## config.mk

```make
export PLATFORM = ihp-sg13g2
export DESIGN_NAME = mem_arbiter
export DESIGN_NICKNAME = d
export VERILOG_FILES = /design/src/rtl/mem_arbiter.sv
export SDC_FILE = /design/constraint.sdc
export NUM_CORES = 1
export LEC_CHECK = 0
export ABC_AREA = 0
export BUFFER_PORTS_ARGS = -buffer_cell sg13g2_buf_2
export CAP_MARGIN = 0
export CORE_AREA = 24 24 137 168
export CTS_BUF_LIST = sg13g2_buf_2 sg13g2_buf_4 sg13g2_buf_8
export DETAILED_ROUTE_END_ITERATION = 10
export DIE_AREA = 0 0 161 192
export GPL_ROUTABILITY_DRIVEN = 1
export PLACE_DENSITY = 0.83
export SYNTH_ARGS = -nofsm -noshare
export SYNTH_HDL_FRONTEND = slang
export SYNTH_SLANG_ARGS = --single-unit
```

## constraint.sdc

```tcl
create_clock -name CLK -period 1.2 [get_ports CLK]
set_input_delay 0.12 -clock CLK [delete_from_list [all_inputs] [get_ports CLK]]
set_output_delay 0.12 -clock CLK [all_outputs]
set_load 0.03 [all_outputs]
```

## src/rtl/mem_arbiter.sv

```systemverilog
// mem_arbiter: shares one fixed-latency single-ported RAM between fetch and data ports.
// Optional round-robin arbitration when MEM_ARB_RR_EN is defined (fixed data priority otherwise).
module mem_arbiter #(
    parameter int LATENCY = 2
) (
    input  logic        CLK,
    input  logic        RST,
    input  logic        iREN,
    input  logic [31:0] iaddr,
    output logic        iwait,
    output logic [31:0] iload,
    input  logic        dREN,
    input  logic        dWEN,
    input  logic [31:0] daddr,
    input  logic [31:0] dstore,
    output logic        dwait,
    output logic [31:0] dload,
    input  logic        halt,
    output logic        halted,
    output logic        ramREN,
    output logic        ramWEN,
    output logic [31:0] ramaddr,
    output logic [31:0] ramstore,
    input  logic [31:0] ramload
);
    localparam int CW = $clog2(LATENCY + 1);

    typedef enum logic [1:0] {IDLE, IACC, DACC} state_t;

    state_t        state, state_n;
    logic [CW-1:0] cnt;
    logic [31:0]   acc_addr, acc_store;
    logic          acc_wr, dreq, ireq, grant_d, grant_i, busy, done;

    assign dreq = dREN | dWEN;
    assign ireq = iREN & ~halted;

`ifdef MEM_ARB_RR_EN
    logic last_d;
    always_ff @(posedge CLK) begin
        if (RST)
            last_d <= 1'b0;
        else if (state == IDLE && (grant_d || grant_i))
            last_d <= grant_d;
    end
    assign grant_i = ireq & (~dreq | last_d);
`else
    assign grant_i = ireq & ~dreq;
`endif
    assign grant_d = dreq & ~grant_i;

    assign busy = state != IDLE;
    assign done = cnt == '0;

    always_comb begin
        state_n = state;
        if (state == IDLE)
            state_n = grant_d ? DACC : grant_i ? IACC : IDLE;
        else if (done)
            state_n = IDLE;
    end

    always_ff @(posedge CLK) begin
        if (RST) begin
            state     <= IDLE;
            cnt       <= '0;
            halted    <= 1'b0;
            acc_addr  <= '0;
            acc_store <= '0;
            acc_wr    <= 1'b0;
        end else begin
            state <= state_n;
            if (state == IDLE) begin
                if (halt && !dreq)
                    halted <= 1'b1;
                if (grant_d || grant_i) begin
                    cnt       <= CW'(LATENCY - 1);
                    acc_addr  <= grant_d ? daddr : iaddr;
                    acc_store <= dstore;
                    acc_wr    <= grant_d & dWEN;
                end
            end else if (!done) begin
                cnt <= cnt - 1'b1;
            end
        end
    end

    // RAM side is driven only from the registered copies so it stays stable per access
    assign ramREN   = busy & ~acc_wr;
    assign ramWEN   = busy & acc_wr;
    assign ramaddr  = busy ? acc_addr : '0;
    assign ramstore = busy ? acc_store : '0;

    assign iwait = iREN & ~(state == IACC & done);
    assign dwait = dreq & ~(state == DACC & done);
    assign iload = ramload;
    assign dload = ramload;
endmodule

```

# Word-level counts from Yosys, hierarchy flattened
# Cells that the tools add are included.
[word_totals]
register_bits = 70
inputBits = 134
output_inout_bits = 133
[classes]
n_addsub = 1
n_eq_ne = 4
muxes = 10
bitwise_logic = 17
reduce_logical = 10
[ops]
columns = ["operator", "n"]
rows = [
  ["32-bit 2-to-1 mux", 3],
  ["2-bit 2-to-1 mux", 6],
  ["1-bit AND", 10],
  ["1-bit inverter", 6],
  ["2-bit AND reduction", 3],
  ["2-bit zero test", 2],
  ["2-bit by 1-bit != test with 1-bit output (second input constant)", 2],
  ["2-bit nonzero test", 2],
  ["2-bit by 1-bit equality test with 1-bit output (second input constant)", 1],
  ["2-bit equality test (second input constant)", 1],
  ["2-bit by 1-bit subtractor with 2-bit output (second input constant)", 1],
  ["1-bit logical AND", 1],
  ["1-bit zero test", 1],
  ["1-bit logical OR", 1],
  ["1-bit 2-to-1 mux", 1],
  ["1-bit OR", 1],
]

# Longest topological paths before layout
# Gate-level depths: netlist of the first run.
[depth]
word_depth = 8
depth_mapped = 7
depth_no_buf = 4

# Worst setup path after synthesis of the first run
# No wires, ideal clock.
[synth_path]
path_kind = "reg2reg"
startpoint = "reg halted"
endpoint = "reg acc_addr[10]"
setup_ns = 0.128
t_arrival_ns = 0.850
t_required_ns = 1.072
setup_slack_ns = 0.222
stages_incl_launch_ff = 7
path_cell_list = "dfrbpq_1 > nand2b_1 > a21oi_2 > buf_4 > buf_1 > nor2_1 > nor3_2"
[synth_between]
elab_chain_cells = 7
elab_cells_between_ends = 8
classes_between = "mux (1); bitwise (5); reduce/logical (2)"
[synth_lines]
columns = ["item", "line", "rtl"]
rows = [
  ["start, declared", "19", "output logic halted,"],
  ["start signal, assigned", "67", "halted <= 1'b0;"],
  ["start signal, assigned", "75", "halted <= 1'b1;"],
  ["1-bit inverter (*)", "36", "assign ireq = iREN & ~halted;"],
  ["1-bit AND (*)", "36", ""],
  ["1-bit AND (*)", "48", "assign grant_i = ireq & ~dreq;"],
  ["1-bit inverter", "50", "assign grant_d = dreq & ~grant_i;"],
  ["1-bit AND", "50", ""],
  ["1-bit logical OR", "76", "if (grant_d || grant_i) begin"],
  ["2-bit AND reduction (no source line)", "--", ""],
  ["end signal, assigned", "78", "acc_addr <= grant_d ? daddr : iaddr;"],
  ["end, declared", "32", "logic [31:0] acc_addr, acc_store;"],
]
# Every way passes the cells marked *; elsewhere a longest branch is shown, timed or not.
# A chain may end at the register's enable or synchronous reset.

# Worst setup path after layout of the first run
[layout_path]
startpoint = "reg state[1]"
endpoint = "out ramstore[8]"
[layout_between]
elab_chain_cells = 2
[layout_lines]
columns = ["item", "line", "rtl"]
rows = [
  ["start, declared", "30", "state_t state, state_n;"],
  ["start signal, assigned", "72", "state <= state_n;"],
  ["2-bit nonzero test", "52", "assign busy = state != IDLE;"],
  ["32-bit 2-to-1 mux", "92", "assign ramstore = busy ? acc_store : '0;"],
  ["end, declared", "23", "output logic [31:0] ramstore,"],
]
# No other way between the ends.

==> impl_metrics.xml, run 1 <==
<?xml version="1.0" encoding="UTF-8"?>
<metrics>
  <group name="global_route">
    <metric name="gr-usage-all-layers" unit="%">7.972</metric>
    <metric name="global_route_wire_length_before_repair" unit="mm">26.90</metric>
    <metric name="globalRouteOverflowTotal" unit="">0</metric>
    <metric name="first_global_vias" unit="">3792</metric>
    <metric name="antenna_violations_before_repair" unit="">0</metric>
    <metric name="grt_start_max_net_pins" unit="">17</metric>
  </group>
  <group name="setup_path">
    <metric name="r2r-start" unit="">state[1]</metric>
    <metric name="regToRegEndpoint" unit="">acc_store[29]</metric>
    <metric name="r2r.worst_path.cells" unit="">7</metric>
    <metric name="worstSetupStartpoint" unit="">state[1]</metric>
    <metric name="critical_path_class" unit="">flip-flop to output pin</metric>
    <metric name="critical-path-max-stage-delay" unit="ns">0.20</metric>
    <metric name="crit_required" unit="ns">1.08</metric>
    <metric name="worstSetupEndpointType" unit="">output pin</metric>
    <metric name="timing.reg2reg.setup_slack" unit="ns">0.09</metric>
    <metric name="worst-path-max-fanout" unit="">8</metric>
    <metric name="cell_with_the_largest_stage_delay_on_the_worst_path" unit="">sg13g2_dfrbpq_2</metric>
    <metric name="setup.worst_path.start_class" unit="">flip-flop</metric>
    <metric name="cp_cell_sequence" unit="">or2_1, buf_2, buf_2, and2_1, buf_2</metric>
    <metric name="cpMostUsedCell" unit="">sg13g2_buf_2</metric>
    <metric name="arrival" unit="ns">0.99</metric>
  </group>
  <group name="sta">
    <metric name="setup_viol_count_final" unit="">0</metric>
    <metric name="finalHoldViolations" unit="">0</metric>
    <metric name="max_clock_freq" unit="GHz">0.8996</metric>
    <metric name="tightest_slew" unit="ns">0.2579</metric>
    <metric name="max_slew_margin" unit="%">89.72</metric>
    <metric name="timing.final.crit_share" unit="%">92.63</metric>
    <metric name="grt_setup_unrepaired" unit="">true</metric>
    <metric name="skew" unit="ns">0.008525</metric>
    <metric name="timing.final.crit_period" unit="ns">1.112</metric>
    <metric name="drv_fanout" unit="">1</metric>
    <metric name="maxSlewViolCount" unit="">0</metric>
  </group>
  <group name="synthesis">
    <metric name="synth_largest_type_area_fraction" unit="%">46.55</metric>
    <metric name="largest_area_contributor_in_the_netlist" unit="">sg13g2_dfrbpq_1</metric>
    <metric name="avg_inst_size_synth" unit="um^2">15.06</metric>
    <metric name="ys_top_cells_by_area" unit="">sg13g2_dfrbpq_1 47%, sg13g2_buf_1 8.5%, sg13g2_and2_1 8.1%</metric>
    <metric name="synth-main-ff-cell" unit="">sg13g2_dfrbpq_1</metric>
    <metric name="syn-cell-area" unit="um^2">7366</metric>
    <metric name="netlist_instances" unit="">489</metric>
    <metric name="post_synth_num_cell_types" unit="">22</metric>
    <metric name="yosys_warnings" unit="">1</metric>
    <metric name="postSynthRegisterBits" unit="">70</metric>
    <metric name="yosysSeqAreaShare" unit="%">46.55</metric>
  </group>
  <group name="clock_tree">
    <metric name="htree_depth" unit="">4</metric>
    <metric name="cts-root-to-sink-buffers" unit="">2</metric>
    <metric name="clk-insertion-delay-late" unit="ns">0.23</metric>
    <metric name="cts_made_buffers" unit="">17</metric>
    <metric name="tritoncts" unit="">done</metric>
    <metric name="hold_buffers" unit="">0</metric>
    <metric name="cts_root_buffer" unit="">sg13g2_buf_8</metric>
    <metric name="tritoncts_num_sinks" unit="">70</metric>
    <metric name="clk_transition_reported_paths" unit="ns">0.03</metric>
  </group>
  <group name="pwr">
    <metric name="power_density_of_the_placed_cells" unit="nW/um^2">649.2</metric>
    <metric name="total_leakage_power" unit="uW">0.4382</metric>
    <metric name="max-vdd-ir-drop" unit="V">0.008644</metric>
    <metric name="internal-power" unit="uW">4937</metric>
    <metric name="clockPowerShare" unit="%">27.6</metric>
    <metric name="net_switching_fraction_of_the_power" unit="%">21.18</metric>
    <metric name="power.share.sequential" unit="%">55.8</metric>
    <metric name="p_comb_share" unit="%">16.6</metric>
    <metric name="p_switching" unit="uW">1327</metric>
  </group>
  <group name="finish">
    <metric name="post-route-util" unit="%">61.16</metric>
    <metric name="finalNonFillerCells" unit="">725</metric>
    <metric name="synthToLayoutAreaGrowth" unit="%">30.99</metric>
    <metric name="drive_gt1_share" unit="%">32.00</metric>
    <metric name="num-fill-cells" unit="">879</metric>
    <metric name="post-route-cell-area" unit="um^2">9649</metric>
    <metric name="layout_common_cells" unit="">182 x sg13g2_buf_2, 74 x sg13g2_nor2_1, 70 x sg13g2_tiehi, 68 x sg13g2_dfrbpq_1, 66 x sg13g2_nand2_1</metric>
    <metric name="antenna_cells_inserted" unit="">0</metric>
    <metric name="layout.cells.most_common" unit="">sg13g2_buf_2</metric>
    <metric name="finalNetCount" unit="">851</metric>
  </group>
  <group name="drt">
    <metric name="avgViaCountPerCell" unit="">5.006</metric>
    <metric name="initialDrtViolationCount" unit="">209</metric>
    <metric name="drt-wirelength-per-cell" unit="um">25.14</metric>
    <metric name="detail-route-antenna-nets" unit="">0</metric>
    <metric name="vias" unit="">3629</metric>
    <metric name="routed_wire_length" unit="mm">18.22</metric>
    <metric name="first_pass_iters" unit="">5</metric>
    <metric name="drcViolationCount" unit="">0</metric>
  </group>
  <group name="hold_path">
    <metric name="min_to" unit="">acc_store[20]</metric>
    <metric name="min-delay-start" unit="">dstore[20]</metric>
    <metric name="hold_path_class" unit="">input port to flip-flop</metric>
    <metric name="hold-path-cell-count" unit="">3</metric>
  </group>
  <group name="placed_design">
    <metric name="placedInstanceArea" unit="um^2">9088</metric>
    <metric name="post-place-cells" unit="">693</metric>
    <metric name="buffer_ports.inserted" unit="">170</metric>
    <metric name="dp.final_hpwl" unit="mm">15.36</metric>
    <metric name="finalWeightedCongestion" unit="">0.5966</metric>
  </group>
  <group name="die">
    <metric name="num_rows" unit="">37</metric>
    <metric name="die_x" unit="um">161</metric>
    <metric name="die_h" unit="um">192</metric>
    <metric name="top_level_port_count" unit="">267</metric>
    <metric name="initial_utilization" unit="%">46.69</metric>
    <metric name="die-area" unit="um^2">30910</metric>
    <metric name="nWellTaps" unit="">0</metric>
    <metric name="core-area" unit="um^2">15780</metric>
  </group>
  <group name="outcome">
    <metric name="failed_checks" unit="">max-fanout violations</metric>
    <metric name="outcome" unit="">complete, but fails checks</metric>
  </group>
  <group name="flow_run">
    <metric name="drv_cap" unit="">0</metric>
  </group>
</metrics>
-- power by group through the flow --
| stage | registers (uW) | clock network [uW] | logic (uW) |
|---|---|---|---|
| 2_1_floorplan | 3500 | 0 | 806 |
| 3_3_place_gp | 3520 | 0 | 981 |
| 3_5_place_dp | 3520 | 0 | 1010 |
| 4_1_cts | 3500 | 1760 | 1020 |
| 5_1_grt | 3510 | 1870 | 1140 |
| 6_report | 3500 | 1730 | 1040 |
-- per-layer routing --
metal	GRT usage [%]	share of wire, %	wire length, um	vias to the layer above
Metal5	0	0	0	-
Metal4	0.1472	2.7	486	0
Metal2	22.57	60	10910	1609
Metal1	-	-	-	1956
Metal3	10.64	37	6832	64
-- synthesized netlist by cell type, types with 3 or more instances --
| cell type | n |
|---|---|
| sg13g2_dfrbpq_1 | 70 |
| sg13g2_buf_2 | 4 |
| sg13g2_buf_4 | 3 |
| sg13g2_and2_1 | 66 |
| sg13g2_nor2_1 | 74 |
| sg13g2_or2_1 | 3 |
| sg13g2_mux2_1 | 32 |
| sg13g2_a21oi_1 | 35 |
| sg13g2_nand2_1 | 66 |
| sg13g2_a22oi_1 | 3 |
| sg13g2_nor3_2 | 21 |
| sg13g2_buf_8 | 5 |
| sg13g2_nor3_1 | 11 |
| sg13g2_buf_1 | 86 |
-- layout make-up --
cell class	instances	area [um^2]	share of cell area, %
Clock buffer	17	401.0	4.156
Timing Repair Buffer	238	2143	22.21
Tie cell	70	508.0	5.265
Clock inverter	10	54.43	0.5641
Sequential cell	70	3433	35.58
Multi-Input combinational cell	319	3104	32.17
Inverter	1	5.443	0.05641
-- logic make-up (layout without fill, tap and decap cells) --
group	count (synthesis)	in the layout	share of synthesized area [%]
buf+inv	99	266	11.23
compound gates	40	40	5.072
mux	32	32	7.882
other cells	1	70	0.09852
flops	70	70	46.55
simple gates	247	247	29.16
-- timing repair --
item	in CTS	in global routing
endpoints found under the hold margin	0	0
setup buffers	2	3
setup endpoints to repair	56	81
gates resized for setup	9	13
gates cloned	0	0
pin swaps	1	1
-- state kept, by name (all words and copies together) (netlist names) --
signal	flops
acc_addr	32
acc_store	32
cnt	2
state	2
acc_wr	1
halted	1
-- worst max-delay path by stage --
stage / endpoint / slack (ns) / depth (start not counted)
2_1_floorplan: acc_addr[10] / 0.22 / 6
3_3_place_gp: acc_store[6] / 0.11 / 7
3_5_place_dp: acc_addr[5] / 0.005 / 8
4_1_cts: ramstore[2] / -0.001 / 5
5_1_grt: ramstore[10] / -0.01 / 5
6_report: ramstore[8] / 0.09 / 5
-- worst max-delay path, delay by kind of cell (launching register included) --
family        cells  cell delay, ns
buf+inv           3            0.36
simple gates      2            0.22
flops             1            0.20
-- stage by stage --
step	total power (uW)	TNS [ns]	setup WS [ns]	hold slack (ns)
6_report	6264	0	0.08840	0.06123
5_1_grt	6524	-0.05604	-0.01468	0.03215
4_1_cts	6279	-0.002027	-0.001340	0.04975
3_5_place_dp	4529	0	0.005330	0.2402
3_3_place_gp	4497	0	0.1053	0.2402
2_1_floorplan	4307	0	0.2221	0.2258
No activity file was read; power rests on OpenSTA's default activity.
==> run 2: changes to the inputs <==
Settings changed: HOLD_SLACK_MARGIN from default to 0.15.
==> impl_metrics.xml, run 2 (synthesis gave the netlist of run 1 again) <==
<?xml version="1.0" encoding="UTF-8"?>
<metrics>
  <group name="die">
    <metric name="initial_utilization" unit="%">46.69</metric>
    <metric name="top_level_port_count" unit="">267</metric>
    <metric name="die_h" unit="um">192</metric>
    <metric name="die-area" unit="um^2">30910</metric>
    <metric name="nWellTaps" unit="">0</metric>
    <metric name="core-area" unit="um^2">15780</metric>
    <metric name="die_x" unit="um">161</metric>
    <metric name="num_rows" unit="">37</metric>
  </group>
  <group name="setup_path">
    <metric name="cp_top_family" unit="">buffers and inverters</metric>
    <metric name="setup.worst_path.start_class" unit="">flip-flop</metric>
    <metric name="crit_required" unit="ns">1.08</metric>
    <metric name="arrival" unit="ns">1.01</metric>
    <metric name="worst-path-max-fanout" unit="">8</metric>
    <metric name="cp_cell_sequence" unit="">or2_1, buf_2, buf_2, and2_1, buf_2</metric>
    <metric name="cpMostUsedCell" unit="">sg13g2_buf_2</metric>
    <metric name="critical_path_class" unit="">flip-flop to output pin</metric>
    <metric name="worstSetupEndpointType" unit="">output pin</metric>
    <metric name="cell_with_the_largest_stage_delay_on_the_worst_path" unit="">sg13g2_dfrbpq_2</metric>
    <metric name="cp_num_buf_inv" unit="">3</metric>
    <metric name="critical-path-max-stage-delay" unit="ns">0.20</metric>
  </group>
  <group name="drt">
    <metric name="avgViaCountPerCell" unit="">5.130</metric>
    <metric name="first_pass_iters" unit="">5</metric>
    <metric name="routed_wire_length" unit="mm">19.30</metric>
    <metric name="detail-route-antenna-nets" unit="">0</metric>
    <metric name="initialDrtViolationCount" unit="">249</metric>
    <metric name="drcViolationCount" unit="">0</metric>
    <metric name="vias" unit="">3894</metric>
    <metric name="drt-wirelength-per-cell" unit="um">25.43</metric>
  </group>
  <group name="hold_path">
    <metric name="hold_path_class" unit="">input port to flip-flop</metric>
  </group>
  <group name="pwr">
    <metric name="p_comb_share" unit="%">17.6</metric>
    <metric name="total_leakage_power" unit="uW">0.4198</metric>
    <metric name="power_density_of_the_placed_cells" unit="nW/um^2">621.8</metric>
    <metric name="max-vdd-ir-drop" unit="V">0.008722</metric>
    <metric name="power.share.sequential" unit="%">55.1</metric>
    <metric name="net_switching_fraction_of_the_power" unit="%">21.26</metric>
    <metric name="p_switching" unit="uW">1349</metric>
    <metric name="clockPowerShare" unit="%">27.3</metric>
    <metric name="internal-power" unit="uW">4997</metric>
  </group>
  <group name="sta">
    <metric name="timing.final.crit_period" unit="ns">1.127</metric>
    <metric name="skew" unit="ns">0.007096</metric>
    <metric name="maxSlewViolCount" unit="">0</metric>
    <metric name="grt_setup_unrepaired" unit="">true</metric>
    <metric name="max_clock_freq" unit="GHz">0.8870</metric>
    <metric name="drv_fanout" unit="">1</metric>
    <metric name="whs" unit="ns">0.1858</metric>
    <metric name="finalSetupTns" unit="ns">0</metric>
    <metric name="timing.final.crit_share" unit="%">93.95</metric>
    <metric name="max_slew_margin" unit="%">89.60</metric>
    <metric name="setup_viol_count_final" unit="">0</metric>
    <metric name="tightest_slew" unit="ns">0.2608</metric>
    <metric name="finalHoldViolations" unit="">0</metric>
  </group>
  <group name="placed_design">
    <metric name="dp.final_hpwl" unit="mm">15.36</metric>
    <metric name="placedInstanceArea" unit="um^2">9088</metric>
    <metric name="finalWeightedCongestion" unit="">0.5966</metric>
    <metric name="buffer_ports.inserted" unit="">170</metric>
  </group>
  <group name="clock_tree">
    <metric name="tritoncts" unit="">done</metric>
    <metric name="cts_root_buffer" unit="">sg13g2_buf_8</metric>
    <metric name="clk_transition_reported_paths" unit="ns">0.03</metric>
    <metric name="tritoncts_num_sinks" unit="">70</metric>
    <metric name="htree_depth" unit="">4</metric>
    <metric name="clk-insertion-delay-late" unit="ns">0.23</metric>
    <metric name="cts_made_buffers" unit="">17</metric>
    <metric name="cts-root-to-sink-buffers" unit="">2</metric>
  </group>
  <group name="finish">
    <metric name="drive_gt1_share" unit="%">30.70</metric>
    <metric name="top_regs" unit="">acc_addr (32), acc_store (32)</metric>
    <metric name="layout.cells.most_common" unit="">sg13g2_buf_2</metric>
    <metric name="post-route-cell-area" unit="um^2">10210</metric>
    <metric name="layout_common_cells" unit="">183 x sg13g2_buf_2, 74 x sg13g2_nor2_1, 70 x sg13g2_tiehi, 68 x sg13g2_dfrbpq_1, 66 x sg13g2_nand2_1</metric>
    <metric name="antenna_cells_inserted" unit="">0</metric>
    <metric name="synthToLayoutAreaGrowth" unit="%">38.55</metric>
    <metric name="finalNetCount" unit="">885</metric>
  </group>
  <group name="outcome">
    <metric name="outcome" unit="">complete, but fails checks</metric>
    <metric name="failed_checks" unit="">max-fanout violations</metric>
  </group>
  <group name="global_route">
    <metric name="globalRouteOverflowTotal" unit="">0</metric>
    <metric name="first_global_vias" unit="">3955</metric>
    <metric name="antenna_violations_before_repair" unit="">0</metric>
    <metric name="global_route_wire_length_before_repair" unit="mm">28.43</metric>
    <metric name="gr-usage-all-layers" unit="%">8.417</metric>
    <metric name="grt_start_max_net_pins" unit="">17</metric>
  </group>
  <group name="flow_run">
    <metric name="drv_cap" unit="">0</metric>
  </group>
</metrics>
==> run 2: power groups by stage <==
stage	clock network [uW]	logic (uW)	registers, uW
floorplan	0	806	3500
global placement	0	981	3520
detailed placement	0	1010	3520
CTS	1760	1090	3500
global route	1870	1220	3510
finish	1730	1120	3500
==> run 2: final cells by class <==
cell class	instances	area (um^2)
clock inverter	10	54.43
sequential	70	3433
inverter	1	5.443
fill	819	5570
timing repair buffer	272	2700
clock buffer	17	401.0
multi-input combinational	319	3104
tie	70	508.0
==> run 2: final timing paths <==
kind | start | end | slack, ns | depth (start not counted)
min | daddr[1] | acc_addr[1] | 0.19 | 4
max reg2reg | state[1] | acc_store[25] | 0.12 | 7
max | state[1] | ramstore[6] | 0.07 | 5
min reg2reg | acc_store[20] | acc_store[20] | 0.29 | 2
==> run 2: what timing repair did <==
item | CTS | global route
endpoints found under the setup margin | 56 | 85
hold endpoints to repair | 34 | 0
setup buffers | 2 | 3
gates cloned | 0 | 0
hold buffers | 34 | 0
pin swaps | 1 | 1
gates resized for setup | 9 | 14
==> run 2: per-stage QoR <==
stage | power (uW) | std cells | setup slack (ns) | utilization (%)
2_1_floorplan | 4307 | 558 | 0.2221 | -
5_1_grt | 6607 | 759 | -0.01746 | 64.69
4_1_cts | 6348 | 756 | -0.001340 | 64.26
6_report | 6347 | 759 | 0.07262 | 64.69
3_3_place_gp | 4497 | 691 | 0.1053 | 57.52
3_5_place_dp | 4529 | 693 | 0.005330 | 57.61
==> run 2: per-layer routing <==
metal	global-route usage [%]	routed length (um)	part of all wire, %
Metal5	0	0	0
Metal4	0.1472	561	2.9
Metal3	10.94	7108	37
Metal2	24.22	11630	60
==> run 2: worst reg2reg max path, delay by kind of cell, from the launching register on <==
family	cells	stage delay (ns)
buffers and inverters	3	0.32
DFF	1	0.20
AOI/OAI and AO/OA	2	0.19
and+or+nand+nor	2	0.23
